--- src/rtl/serial_subtractor_if.sv ---
// rtl/serial_subtractor_if.sv - start/done handshake and operand/result bus for the serial subtractor
interface serial_subtractor_if #(
    parameter int WIDTH = 8
);
    logic             start;
    logic [WIDTH-1:0] a;
    logic [WIDTH-1:0] b;
    logic             bin;
    logic             busy;
    logic             done;
    logic [WIDTH-1:0] diff;
    logic             bout;

    // Requester side: issues operands, watches status and result
    modport master (
        output start, a, b, bin,
        input  busy, done, diff, bout
    );

    // Subtractor side: accepts operands, returns status and result
    modport slave (
        input  start, a, b, bin,
        output busy, done, diff, bout
    );
endinterface

--- src/rtl/serial_subtractor.sv ---
// rtl/serial_subtractor.sv - bit-serial a - b - bin through a single full_subtractor slice
module full_subtractor (
    input  logic x,
    input  logic y,
    input  logic bi,
    output logic d,
    output logic bo
);
    // One-bit difference and borrow-out of x - y - bi
    always_comb begin
        d  = x ^ y ^ bi;
        bo = (~x & y) | (~(x ^ y) & bi);
    end
endmodule

module serial_subtractor #(
    parameter int WIDTH = 8
) (
    input  logic                 clk,
    input  logic                 rst_n,
    serial_subtractor_if.slave   bus
);
    localparam int CW = (WIDTH > 1) ? $clog2(WIDTH) : 1;
    localparam logic [CW-1:0] LAST = CW'(WIDTH - 1);

    typedef enum logic [1:0] {
        IDLE,
        RUN,
        DONE
    } state_t;

    state_t           state;
    logic [WIDTH-1:0] a_sh;
    logic [WIDTH-1:0] b_sh;
    logic [WIDTH-1:0] res_sh;
    logic             borrow_q;
    logic [CW-1:0]    count;
    logic             busy_q;
    logic             done_q;
    logic [WIDTH-1:0] diff_q;
    logic             bout_q;
    logic             slice_diff;
    logic             slice_bout;

    // The only arithmetic: LSBs of the operand shifters plus the carried borrow
    full_subtractor u_slice (
        .x  (a_sh[0]),
        .y  (b_sh[0]),
        .bi (borrow_q),
        .d  (slice_diff),
        .bo (slice_bout)
    );

    // Sequencer: latch operands, walk one bit per edge, publish on the last bit
    always_ff @(posedge clk or negedge rst_n) begin
        if (!rst_n) begin
            state    <= IDLE;
            a_sh     <= '0;
            b_sh     <= '0;
            res_sh   <= '0;
            borrow_q <= 1'b0;
            count    <= '0;
            busy_q   <= 1'b0;
            done_q   <= 1'b0;
            diff_q   <= '0;
            bout_q   <= 1'b0;
        end else begin
            case (state)
                IDLE: begin
                    done_q <= 1'b0;
                    if (bus.start) begin
                        a_sh     <= bus.a;
                        b_sh     <= bus.b;
                        borrow_q <= bus.bin;
                        count    <= '0;
                        busy_q   <= 1'b1;
                        state    <= RUN;
                    end
                end
                RUN: begin
                    res_sh   <= {slice_diff, res_sh[WIDTH-1:1]};
                    a_sh     <= a_sh >> 1;
                    b_sh     <= b_sh >> 1;
                    borrow_q <= slice_bout;
                    count    <= count + 1'b1;
                    if (count == LAST) begin
                        // The final bit goes straight into the published result
                        diff_q <= {slice_diff, res_sh[WIDTH-1:1]};
                        bout_q <= slice_bout;
                        busy_q <= 1'b0;
                        done_q <= 1'b1;
                        state  <= DONE;
                    end
                end
                DONE: begin
                    done_q <= 1'b0;
                    state  <= IDLE;
                end
                default: begin
                    busy_q <= 1'b0;
                    done_q <= 1'b0;
                    state  <= IDLE;
                end
            endcase
        end
    end

    assign bus.busy = busy_q;
    assign bus.done = done_q;
    assign bus.diff = diff_q;
    assign bus.bout = bout_q;
endmodule

--- src/flat_wrapper.sv ---
// flat-port wrapper written by rule: the top's interface ports become plain ports
module serial_subtractor_flat 
#(
    parameter int WIDTH = 8
)
  (clk, rst_n, bus_start, bus_a, bus_b, bus_bin, bus_busy, bus_done, bus_diff, bus_bout);
  serial_subtractor_if #(.WIDTH(WIDTH)) bus_i ();
  input  logic clk;
  input  logic rst_n;
  input wire logic [$bits(bus_i.start)-1:0] bus_start;
  input wire logic [$bits(bus_i.a)-1:0] bus_a;
  input wire logic [$bits(bus_i.b)-1:0] bus_b;
  input wire logic [$bits(bus_i.bin)-1:0] bus_bin;
  output wire logic [$bits(bus_i.busy)-1:0] bus_busy;
  output wire logic [$bits(bus_i.done)-1:0] bus_done;
  output wire logic [$bits(bus_i.diff)-1:0] bus_diff;
  output wire logic [$bits(bus_i.bout)-1:0] bus_bout;
  assign bus_i.start = bus_start;
  assign bus_i.a = bus_a;
  assign bus_i.b = bus_b;
  assign bus_i.bin = bus_bin;
  assign bus_busy = bus_i.busy;
  assign bus_done = bus_i.done;
  assign bus_diff = bus_i.diff;
  assign bus_bout = bus_i.bout;
  serial_subtractor #(.WIDTH(WIDTH)) u_core (.clk(clk), .rst_n(rst_n), .bus(bus_i));
endmodule
--- config.mk ---
export PLATFORM = asap7
export DESIGN_NAME = serial_subtractor_flat
export DESIGN_NICKNAME = d
export VERILOG_FILES = /design/src/rtl/serial_subtractor_if.sv /design/src/rtl/serial_subtractor.sv /design/src/flat_wrapper.sv
export SDC_FILE = /design/constraint.sdc
export NUM_CORES = 1
export LEC_CHECK = 0
export BUFFER_PORTS_ARGS = -buffer_cell BUFx2_ASAP7_75t_R
export CAP_MARGIN = 10
export CELL_PAD_IN_SITES_DETAIL_PLACEMENT = 1
export CELL_PAD_IN_SITES_GLOBAL_PLACEMENT = 1
export CORE_MARGIN = 1
export CORE_UTILIZATION = 38
export CORNER = TC
export DETAILED_ROUTE_END_ITERATION = 7
export PLACE_DENSITY = 0.82
export SKIP_LAST_GASP = 1
export SLEW_MARGIN = 20
export SYNTH_ARGS = -nofsm -noshare
export SYNTH_HDL_FRONTEND = slang
export SYNTH_HIERARCHICAL = 1
export SYNTH_MINIMUM_KEEP_SIZE = 0
export SYNTH_SLANG_ARGS = --single-unit
--- constraint.sdc ---
# times in ps, capacitances in fF
create_clock -name clk -period 210 [get_ports clk]
set_input_delay 10.5 -clock clk [delete_from_list [all_inputs] [get_ports clk]]
set_output_delay 10.5 -clock clk [all_outputs]
set_load 1 [all_outputs]
==> flow_summary_export.csv, run 1 <==
group,metric,value,unit
clocking,cts.clk_slew.worst_paths,37,ps
power_and_ir_drop,switching_share,36.29,%
clocking,clock_path_buffers,2,
final_layout,drive_above_1_share,41.39,%
critical_path,slowest_delay,80,ps
sta,final_hold_viol_count,2,
sta,rsz0062_at_grt,"true",
power_and_ir_drop,power_frac_comb,53.6,%
clocking,cts_max_level,2,
critical_path,critPathLaunchType,"flip-flop",
drt,wl_m4,48,microns
sta,fin_crit_sh,105.9,%
power_and_ir_drop,power.share.sequential,36.1,%
outcome,status,"complete, but fails checks",
logic_synthesis,syn_area_per_cell,0.1510,sq um
drt,postRouteAntennaNets,0,
final_layout,fin_util,53.99,%
sta,worst_slack,-12.46,ps
placement,place_hpwl,391.7,microns
power_and_ir_drop,power.internal,819.2,uW
critical_path,critPathKind,"flip-flop to flip-flop",
placement,gp_congestion,0.5289,
drt,drcViolationCount,0,
sta,holdWs,-1.366,ps
logic_synthesis,synth_cell_types,25,
logic_synthesis,synth_top_flop_cell,"DFFASRHQNx1",
final_layout,seqCellArea,15.16,sq um
sta,drv_slew,0,
final_layout,multi_input_area,11.20,sq um
sta,period_minus_slack,222.5,ps
drt,dr.first_iter.drc_count,40,
logic_synthesis,yosysWarnings,34,
final_layout,final_cells,364,
global_route,grt_usage,6.863,%
job,maxCapViolCount,0,
drt,num_vias,2186,
critical_path,slowest_stage,"DFFASRHQNx1",
power_and_ir_drop,power.total,1.286,mW
global_route,grt_pass1_wl,982,microns
final_layout,nFillCells,524,
critical_path,crit_arrival,263,ps
global_route,grt_start_max_net_pins,41,
drt,dr.pass1.iters,3,
clocking,cts_buffers,5,
logic_synthesis,synth_seq_cells,40,
logic_synthesis,ys_seq_area_share,53.14,%
floorplanning,die_x,10.67,microns
sta,clock.fmax,4495,MHz
final_layout,diodes,0,
floorplanning,initial_core_util,39.70,%
final_layout,layout_common_cells,"BUFx2, DFFASRHQNx1, TIEHIx1, INVx1, AOI21x1",
drt,highest_layer,"M5",
global_route,grt_pass1_vias,2056,
power_and_ir_drop,peakVddDrop,6.270,mV
drt,routedLengthm2,225,microns
floorplanning,die_y,10.67,microns
drt,m3_length,302,microns
clocking,cts_root_buf,"BUFx2",
min_path,hold_class,"input port to asynchronous set/reset pin",
sta,finalSetupTns,-136.8,ps
floorplanning,core,71.86,sq um
critical_path,cp_max_fo,7,
floorplanning,num_rows,31,
power_and_ir_drop,switchingPower,466.7,uW
critical_path,worstPathCellList,"INVx2 -> BUFx3 -> OA21x2 -> OA211x2 -> AOI21x1",
drt,via_per_inst,6.005,
global_route,overflow,0,
drt,wl,604,microns
sta,fin_skew,5.422,ps
final_layout,area.growth.synth_to_final,35.97,%
floorplanning,die_area,113.7,sq um
clocking,clock-sinks,40,
logic_synthesis,synthArstFlopShare,100.0,%
final_layout,layout_commonest_cell,"BUFx2",
clocking,clock_latency,55,ps
sta,slew-limit-headroom,44.81,%
placement,dp_cells,329,
power_and_ir_drop,powerDensity,33150,mW/mm^2
critical_path,crit_path_end_kind,"flip-flop",
placement,io_buffers,30,
critical_path,ff2ff_setup_slack,-12,ps
logic_synthesis,synth_area,28.53,sq um
critical_path,worstPathRequired,251,ps
floorplanning,io_pins,31,
power_and_ir_drop,leakagePower,26.57,nW
clocking,cts_tree,"built",
critical_path,reg2regPathDepth,5,
outcome,violations,"negative hold slack, negative setup slack",
critical_path,r2r-end,"u_core/a_sh[3]$_DFFE_PN0P_",
critical_path,rr_startpoint,"u_core/state[0]$_DFFE_PN0P_",
sta,tightest_slew,176.6,ps
logic_synthesis,postSynthCellCount,189,
sta,setup_viol,24,
drt,avgRoutedWirePerCell,1.659,microns
power_and_ir_drop,pwr-share-clk,10.3,%
final_layout,fin_nets,322,
-- area by class of cell --
type / count / share of cell area, %
tie cells: 40 / 4.510
multi-input cells: 104 / 28.86
inverters: 36 / 4.472
clock inverters: 1 / 0.1879
repair buffers: 74 / 16.38
flip-flops and latches: 40 / 39.08
well taps: 62 / 4.660
clock buffers: 7 / 1.841
-- layer usage --
layer  track usage, %  up-vias
M3              13.94      131
M5              2.701        0
M4              1.839       26
M2              15.11     1217
M6                  0        0
M1                  -      812
M7                  0        -
-- power groups by stage --
stage          clock network (mW)  logic [mW]  registers (mW)
2_1_floorplan                   0       0.486           0.469
3_3_place_gp                    0       0.613           0.468
3_5_place_dp                    0       0.623           0.471
4_1_cts                     0.133       0.661           0.462
5_1_grt                     0.139       0.723           0.471
6_report                    0.133       0.689           0.464
-- synth_stat cells (all sizes together), types with 2 or more instances --
library cell | number | area share [%]
INV | 36 | 6.1
OR3 | 16 | 4.9
OR2 | 3 | 0.92
NAND2 | 3 | 0.92
BUF | 10 | 2.9
AO22 | 5 | 2.3
AND3 | 7 | 2.1
NOR2 | 2 | 0.61
AND2 | 9 | 2.8
DFFASRHQN | 40 | 53
AOI21 | 28 | 11
AO21 | 3 | 0.92
OA211 | 14 | 5.7
OA21 | 7 | 2.5
-- state kept, by name (all words and copies together), names as in the netlist --
register / count
u_core/a_sh: 8
u_core/b_sh: 8
u_core/bus.diff: 8
u_core/res_sh: 7
u_core/count: 3
u_core/state: 2
u_core/borrow_q: 1
u_core/bus.bout: 1
u_core/bus.busy: 1
u_core/bus.done: 1
-- worst max-delay path by stage --
| stage | slack [ps] | cells past startpoint | to | from |
|---|---|---|---|---|
| 5_1_grt | -17 | 5 | u_core/a_sh[6]$_DFFE_PN0P_ | u_core/state[0]$_DFFE_PN0P_ |
| 2_1_floorplan | -24 | 5 | u_core/bus.diff[1]$_DFFE_PN0P_ | u_core/count[0]$_DFFE_PN0P_ |
| 3_3_place_gp | -1 | 5 | u_core/b_sh[1]$_DFFE_PN0P_ | u_core/state[0]$_DFFE_PN0P_ |
| 3_5_place_dp | -7 | 5 | u_core/b_sh[0]$_DFFE_PN0P_ | u_core/state[0]$_DFFE_PN0P_ |
| 4_1_cts | -8 | 5 | u_core/a_sh[6]$_DFFE_PN0P_ | u_core/state[0]$_DFFE_PN0P_ |
| 6_report | -12 | 5 | u_core/a_sh[3]$_DFFE_PN0P_ | u_core/state[0]$_DFFE_PN0P_ |
-- stage by stage --
stage,area (sq um),setup WS [ps]
after CTS,38.36,-8.464
final,38.80,-12.46
after global placement,35.53,-1.108
after detailed placement,35.53,-6.959
after global routing,38.80,-16.89
after floorplan,30.44,-23.76
-- worst max-delay path, delay by kind of cell, from the launching register on --
family                 cells  cell delay (ps)
buffers and inverters      2               41
AO/OA/AOI/OAI              3               86
flip-flops                 1               80
-- cells by family (layout without fill, tap and decap cells) --
| logic type | Yosys count | after routing | share of synthesized area [%] |
|---|---|---|---|
| compound gates | 61 | 62 | 24.73 |
| fa+ha+maj | 1 | 1 | 0.7154 |
| buf+inv | 46 | 118 | 8.993 |
| flops | 40 | 40 | 53.14 |
| other cells | 1 | 40 | 0.1533 |
| simple gates | 40 | 41 | 12.26 |
-- repair_timing --
action / CTS / global route
gates resized for setup: 4 / 4
endpoints found under the setup margin: 32 / 31
setup buffers: 4 / 3
gates cloned: 2 / 0
endpoints found under the hold margin: 57 / 0
hold buffers: 18 / 0
pin swaps: 6 / 18
No activity file was read; power rests on OpenSTA's default activity.
==> inputs of run 2 (changes only) <==
--- a/config.mk
+++ b/config.mk
@@ -13,7 +13,7 @@
 export CORE_UTILIZATION = 38
 export CORNER = TC
 export DETAILED_ROUTE_END_ITERATION = 7
-export PLACE_DENSITY = 0.82
+export PLACE_DENSITY_LB_ADDON = 0.1
 export SKIP_LAST_GASP = 1
 export SLEW_MARGIN = 20
 export SYNTH_ARGS = -nofsm -noshare
==> constraint.sdc (replaced) <==
# times in ps, capacitances in fF
create_clock -name clk -period 230 [get_ports clk]
set_input_delay 11.5 -clock clk [delete_from_list [all_inputs] [get_ports clk]]
set_output_delay 11.5 -clock clk [all_outputs]
set_load 1 [all_outputs]
==> run 2 against run 1 <==
Net effect:
- the flow now finishes without violations
- combinational power down 20%
- non-clock buffer count down 9
- die area unchanged
- via count down 6.1%
- sequential power down 8.6%
- sequential share of layout area up 1.6 points
- first-iteration DRC count down 38%
- core utilization down 2.1 points
- worst hold slack better by 5.1 ps
==> flow_summary_export.csv, run 2 (synthesis results as in run 1) <==
group,metric,value,unit
outcome,status,"finished clean",
drt,num_vias,2052,
sta,setup_viol,0,
drt,wl_m4,34,microns
clocking,cts_buffers,5,
drt,routedLengthm2,230,microns
drt,dr.pass1.iters,3,
placement,place_hpwl,398.3,microns
clocking,clock-sinks,40,
final_layout,area.growth.synth_to_final,30.71,%
global_route,grt_pass1_wl,954,microns
final_layout,nFillCells,522,
final_layout,layout_common_cells,"BUFx2, DFFASRHQNx1, TIEHIx1, INVx1, AOI21x1",
sta,holdWs,3.734,ps
power_and_ir_drop,leakagePower,23.98,nW
clocking,clock_latency,54,ps
global_route,grt_start_max_net_pins,41,
floorplanning,die_y,10.67,microns
clocking,cts_tree,"built",
sta,rsz0062_at_grt,"true",
placement,gp_congestion,0.5184,
power_and_ir_drop,peakVddDrop,6.384,mV
floorplanning,num_rows,31,
critical_path,critPathLaunchType,"flip-flop",
drt,m3_length,270,microns
sta,final_hold_viol_count,0,
clocking,cts_max_level,2,
critical_path,worstPathRequired,267,ps
floorplanning,io_pins,31,
floorplanning,die_x,10.67,microns
global_route,grt_pass1_vias,2073,
sta,drv_slew,0,
global_route,grt_usage,6.544,%
critical_path,crit_path_end_kind,"flip-flop",
min_path,hold_class,"input port to asynchronous set/reset pin",
sta,fin_skew,5.768,ps
sta,clock.fmax,4421,MHz
clocking,clock_path_buffers,2,
sta,tightest_slew,175.6,ps
critical_path,crit_arrival,263,ps
floorplanning,core,71.86,sq um
final_layout,fin_nets,311,
clocking,cts_root_buf,"BUFx2",
drt,via_per_inst,5.813,
final_layout,diodes,0,
floorplanning,initial_core_util,39.70,%
placement,io_buffers,30,
placement,place_area,34.92,sq um
drt,wl,553,microns
power_and_ir_drop,powerDensity,29890,mW/mm^2
drt,dr.first_iter.drc_count,25,
floorplanning,die_area,113.7,sq um
final_layout,layout_commonest_cell,"BUFx2",
drt,drcViolationCount,0,
final_layout,fin_util,51.90,%
drt,postRouteAntennaNets,0,
drt,avgRoutedWirePerCell,1.567,microns
critical_path,critPathKind,"flip-flop to flip-flop",
global_route,overflow,0,
final_layout,fin_area,37.30,sq um
clocking,cts.clk_slew.worst_paths,36,ps
sta,fin_crit_sh,98.34,%
final_layout,drive_above_1_share,38.14,%
sta,slew-limit-headroom,45.12,%
sta,period_minus_slack,226.2,ps
critical_path,cp_max_fo,11,
job,maxCapViolCount,0,
==> run 2: cell count changes in the layout (fill, tap and decap cells not counted), sizes merged <==
cell,change
AND2,-1
BUF,-8
INV,-1
OA21,-1
==> run 2: what timing repair did <==
item | CTS | global route
endpoints found under the hold margin | 57 | 0
setup buffers | 0 | 1
resized for setup | 0 | 1
hold buffers | 18 | 0
endpoints found under the setup margin | 0 | 20
==> run 2: cell type report <==
class                           count  area (sq um)  share of cell area (%)
Sequential cell                    40         15.16                   40.66
Tie cell                           40         1.750                   4.691
Timing Repair Buffer               65         5.132                   13.76
Clock buffer                        8        0.9477                   2.541
Inverter                           36         1.735                   4.652
Tap cell                           62         1.808                   4.848
Multi-Input combinational cell    102         10.76                   28.85
==> run 2: final timing paths <==
path,startpoint,to,slack [ps],depth (start not counted)
worst min-delay path,rst_n,u_core/bus.diff[0]$_DFFE_PN0P_,4,2
worst max-delay path,u_core/state[1]$_DFFE_PN0P_,u_core/b_sh[2]$_DFFE_PN0P_,4,5
max in group asynchronous,rst_n,u_core/state[1]$_DFFE_PN0P_,192,2
worst min register to register,u_core/a_sh[5]$_DFFE_PN0P_,u_core/a_sh[5]$_DFFE_PN0P_,55,1
min in group clk,bus_start,u_core/b_sh[7]$_DFFE_PN0P_,5,4
worst max register to register,u_core/state[1]$_DFFE_PN0P_,u_core/b_sh[2]$_DFFE_PN0P_,4,5
==> run 2: stage by stage <==
step | instances | TNS [ps] | power, mW | worst slack (ps)
2_1_floorplan | 228 | -25.57 | 0.8632 | -3.760
3_3_place_gp | 326 | 0 | 0.9706 | 8.881
6_report | 353 | 0 | 1.115 | 3.818
4_1_cts | 352 | 0 | 1.120 | 0.8806
3_5_place_dp | 326 | 0 | 0.9787 | 4.173
5_1_grt | 353 | -41.08 | 1.162 | -3.555
==> run 2: where the power goes <==
part	switching (mW)	internal, mW	total [mW]
Combinational	0.259	0.290	0.549
Clock	0.0686	0.0730	0.142
Sequential	0.0739	0.350	0.424
==> run 2: critical path, stage by stage (launching register included) <==
cell	delay (ps)
DFFASRHQNx1	82
INVx2	17
BUFx4f	27
OR3x1	31
OA211x2	39
AOI21x1	13
==> run 2: routing by layer <==
metal | vias to the layer above | share of wire, % | GRT usage [%]
M4 | 19 | 6.1 | 2.164
M1 | 787 | - | -
M7 | - | 0 | 0
M6 | 0 | 0 | 0
M2 | 1170 | 42 | 14.81
M5 | 0 | 3.1 | 1.838
M3 | 76 | 49 | 13.19
==> inputs of run 3 (changes only) <==
--- a/config.mk
+++ b/config.mk
@@ -10,7 +10,7 @@
 export CELL_PAD_IN_SITES_DETAIL_PLACEMENT = 1
 export CELL_PAD_IN_SITES_GLOBAL_PLACEMENT = 1
 export CORE_MARGIN = 1
-export CORE_UTILIZATION = 38
+export CORE_UTILIZATION = 30
 export CORNER = TC
 export DETAILED_ROUTE_END_ITERATION = 7
 export PLACE_DENSITY_LB_ADDON = 0.1
@@ -18,6 +18,4 @@
 export SLEW_MARGIN = 20
 export SYNTH_ARGS = -nofsm -noshare
 export SYNTH_HDL_FRONTEND = slang
-export SYNTH_HIERARCHICAL = 1
-export SYNTH_MINIMUM_KEEP_SIZE = 0
 export SYNTH_SLANG_ARGS = --single-unit
==> run 3 against run 2 <==
Net effect:
- total power is 0.63% higher
- largest cell class unchanged
- fmax increased by 1.4%
- sequential cell count is the same
- cell count is 2.0% higher
- clock-buffer cell count is the same
- die area is 20% higher
- clock power hardly changed
- clock skew is 1.1 ps lower
- core utilization fell by 11 points
- via count fell by 2.0%
- highest routed layer unchanged
==> flow_summary_export.csv, run 3 <==
group,metric,value,unit
outcome,status,"finished clean",
floorplanning,core,90.83,sq um
sta,slew-limit-headroom,41.53,%
placement,gp_congestion,0.5075,
job,maxCapViolCount,0,
sta,period_minus_slack,223.1,ps
critical_path,slowest_delay,75,ps
placement,place_hpwl,379.7,microns
critical_path,r2r-end,"u_core.bus.diff[7]$_DFFE_PN0P_",
critical_path,crit_path_end_kind,"flip-flop",
global_route,grt_pass1_wl,934,microns
critical_path,slowest_stage,"DFFASRHQNx1",
logic_synthesis,synth_top_flop_cell,"DFFASRHQNx1",
final_layout,layout_commonest_cell,"BUFx2",
logic_synthesis,synth_cell_types,21,
final_layout,area.growth.synth_to_final,33.49,%
logic_synthesis,yosysWarnings,1,
power_and_ir_drop,switching_share,36.01,%
sta,fin_skew,4.661,ps
floorplanning,num_rows,35,
power_and_ir_drop,switchingPower,404.1,uW
drt,wl,562,microns
sta,setup_viol,0,
logic_synthesis,synthTopCellsByCount,"DFFASRHQNx1, INVx1, AOI21x1",
power_and_ir_drop,leakagePower,24.00,nW
critical_path,reg2regPathDepth,5,
drt,num_vias,2010,
sta,finalSetupTns,0,ps
drt,postRouteAntennaNets,0,
logic_synthesis,postSynthCellCount,184,
drt,dr.pass1.iters,2,
global_route,grt_usage,5.293,%
clocking,clock_latency,54,ps
clocking,clock-sinks,40,
sta,rsz0062_at_grt,"false",
drt,avgRoutedWirePerCell,1.561,microns
critical_path,worstPathRequired,269,ps
logic_synthesis,synth_top_area_share,54.08,%
global_route,grt_pass1_vias,2030,
power_and_ir_drop,power.total,1.122,mW
drt,m3_length,274,microns
floorplanning,initial_core_util,30.87,%
final_layout,diodes,0,
critical_path,crit_arrival,262,ps
logic_synthesis,synthArstFlopShare,100.0,%
critical_path,ff2ff_setup_slack,7,ps
logic_synthesis,synth_most_common_cell,"DFFASRHQNx1",
power_and_ir_drop,peakVddDrop,4.986,mV
critical_path,critPathLaunchType,"flip-flop",
final_layout,final_cells,360,
clocking,cts_tree,"built",
min_path,hold_class,"input port to asynchronous set/reset pin",
floorplanning,die_y,11.67,microns
floorplanning,io_pins,31,
power_and_ir_drop,powerDensity,29980,mW/mm^2
power_and_ir_drop,power_frac_comb,49.2,%
critical_path,rr_startpoint,"u_core.state[0]$_DFFE_PN0P_",
global_route,grt_start_max_net_pins,41,
sta,clock.fmax,4483,MHz
clocking,cts.clk_slew.worst_paths,37,ps
clocking,clock_path_buffers,2,
drt,routedLengthm2,235,microns
floorplanning,die_x,11.67,microns
sta,tightest_slew,187.1,ps
power_and_ir_drop,power.internal,717.9,uW
logic_synthesis,synth_top_area_cell,"DFFASRHQNx1",
final_layout,drive_above_1_share,37.24,%
drt,dr.first_iter.drc_count,65,
critical_path,worstPathCellList,"BUFx6f -> OR3x1 -> BUFx6f -> INVx6 -> OA21x2",
critical_path,cp_max_fo,20,
final_layout,layout_common_cells,"BUFx2, DFFASRHQNx1, TIEHIx1, INVx1, AOI21x1",
power_and_ir_drop,pwr-share-clk,12.6,%
final_layout,fin_nets,310,
logic_synthesis,ys_seq_area_share,54.08,%
sta,fin_crit_sh,96.98,%
drt,drcViolationCount,0,
drt,via_per_inst,5.583,
final_layout,fin_util,41.20,%
clocking,cts_root_buf,"BUFx2",
logic_synthesis,synth_area_leaders,"DFFASRHQNx1, AOI21x1, OA211x2",
logic_synthesis,synth_area,28.04,sq um
sta,drv_slew,0,
clocking,cts_max_level,2,
logic_synthesis,syn_area_per_cell,0.1524,sq um
logic_synthesis,synth_seq_cells,40,
floorplanning,die_area,136.1,sq um
drt,wl_m4,32,microns
sta,final_hold_viol_count,0,
clocking,cts_buffers,5,
critical_path,crit_top_cell,"BUFx6f",
global_route,overflow,0,
placement,dp_cells,330,
placement,io_buffers,30,
power_and_ir_drop,power.share.sequential,38.2,%
critical_path,critPathKind,"flip-flop to flip-flop",
-- run 3: worst max path at each step --
stage	startpoint	slack, ps	to	depth (start not counted)
3_5_place_dp	u_core.state[1]$_DFFE_PN0P_	6	u_core.b_sh[0]$_DFFE_PN0P_	4
5_1_grt	u_core.b_sh[0]$_DFFE_PN0P_	0.6	u_core.borrow_q$_DFFE_PN0P_	5
6_report	u_core.state[0]$_DFFE_PN0P_	7	u_core.bus.diff[7]$_DFFE_PN0P_	5
4_1_cts	u_core.state[1]$_DFFE_PN0P_	1	u_core.b_sh[5]$_DFFE_PN0P_	5
2_1_floorplan	u_core.count[0]$_DFFE_PN0P_	-0.7	u_core.bus.diff[1]$_DFFE_PN0P_	6
3_3_place_gp	u_core.state[1]$_DFFE_PN0P_	3	u_core.b_sh[5]$_DFFE_PN0P_	4
-- run 3: through the flow --
step	area (sq um)	hold slack (ps)	setup slack (ps)
2_1_floorplan	29.77	-9.663	-0.6556
3_3_place_gp	34.74	35.03	3.454
3_5_place_dp	34.74	35.28	6.240
4_1_cts	37.21	0.8059	1.152
5_1_grt	37.43	1.646	0.5887
6_report	37.43	0.6391	6.940
-- run 3: cell type report --
type / count / area (sq um)
Inverter: 34 / 1.589
Tap cell: 70 / 2.041
Tie cell: 40 / 1.750
Fill cell: 578 / 53.41
Multi-Input combinational cell: 101 / 10.61
Clock buffer: 8 / 0.9477
Sequential cell: 40 / 15.16
Timing Repair Buffer: 67 / 5.322
-- run 3: what timing repair did --
action                                  CTS  global route
endpoints found under the hold margin    57             1
setup buffers                             0             0
pin swaps                                 0             0
cloned                                    0             1
resized for setup                         1             2
endpoints found under the setup margin   13            15
hold buffers                             20             1
-- run 3: logic make-up after synthesis --
group | Yosys count | share of synthesized area (%)
AO/OA/AOI/OAI | 61 | 24.65
adder cells (fa/ha/maj) | 1 | 0.7280
buffers and inverters | 43 | 8.476
flip-flops | 40 | 54.08
other | 1 | 0.1560
AND/OR/NAND/NOR | 38 | 11.91
-- run 3: power groups by stage --
| stage | Combinational [mW] | Sequential, mW | Clock, mW |
|---|---|---|---|
| 4_1_cts | 0.555 | 0.430 | 0.145 |
| 3_5_place_dp | 0.546 | 0.438 | 0 |
| 2_1_floorplan | 0.434 | 0.430 | 0 |
| 3_3_place_gp | 0.542 | 0.439 | 0 |
| 6_report | 0.552 | 0.428 | 0.142 |
| 5_1_grt | 0.589 | 0.436 | 0.150 |
-- run 3: critical path: cells and delay by family (launching register included) --
family                 cells  cell delay, ps
DFF                        1              75
and+or+nand+nor            1              35
buffers and inverters      3              71
AOI/OAI and AO/OA          1              23
-- run 3: per-layer routing --
| metal | vias to the layer above | global-route usage [%] | share of wire (%) |
|---|---|---|---|
| M7 | - | 0 | 0 |
| M6 | 0 | 0 | 0 |
| M5 | 0 | 1.622 | 3.6 |
| M4 | 19 | 1.774 | 5.7 |
| M3 | 70 | 10.73 | 49 |
| M2 | 1140 | 11.69 | 42 |
| M1 | 781 | - | - |
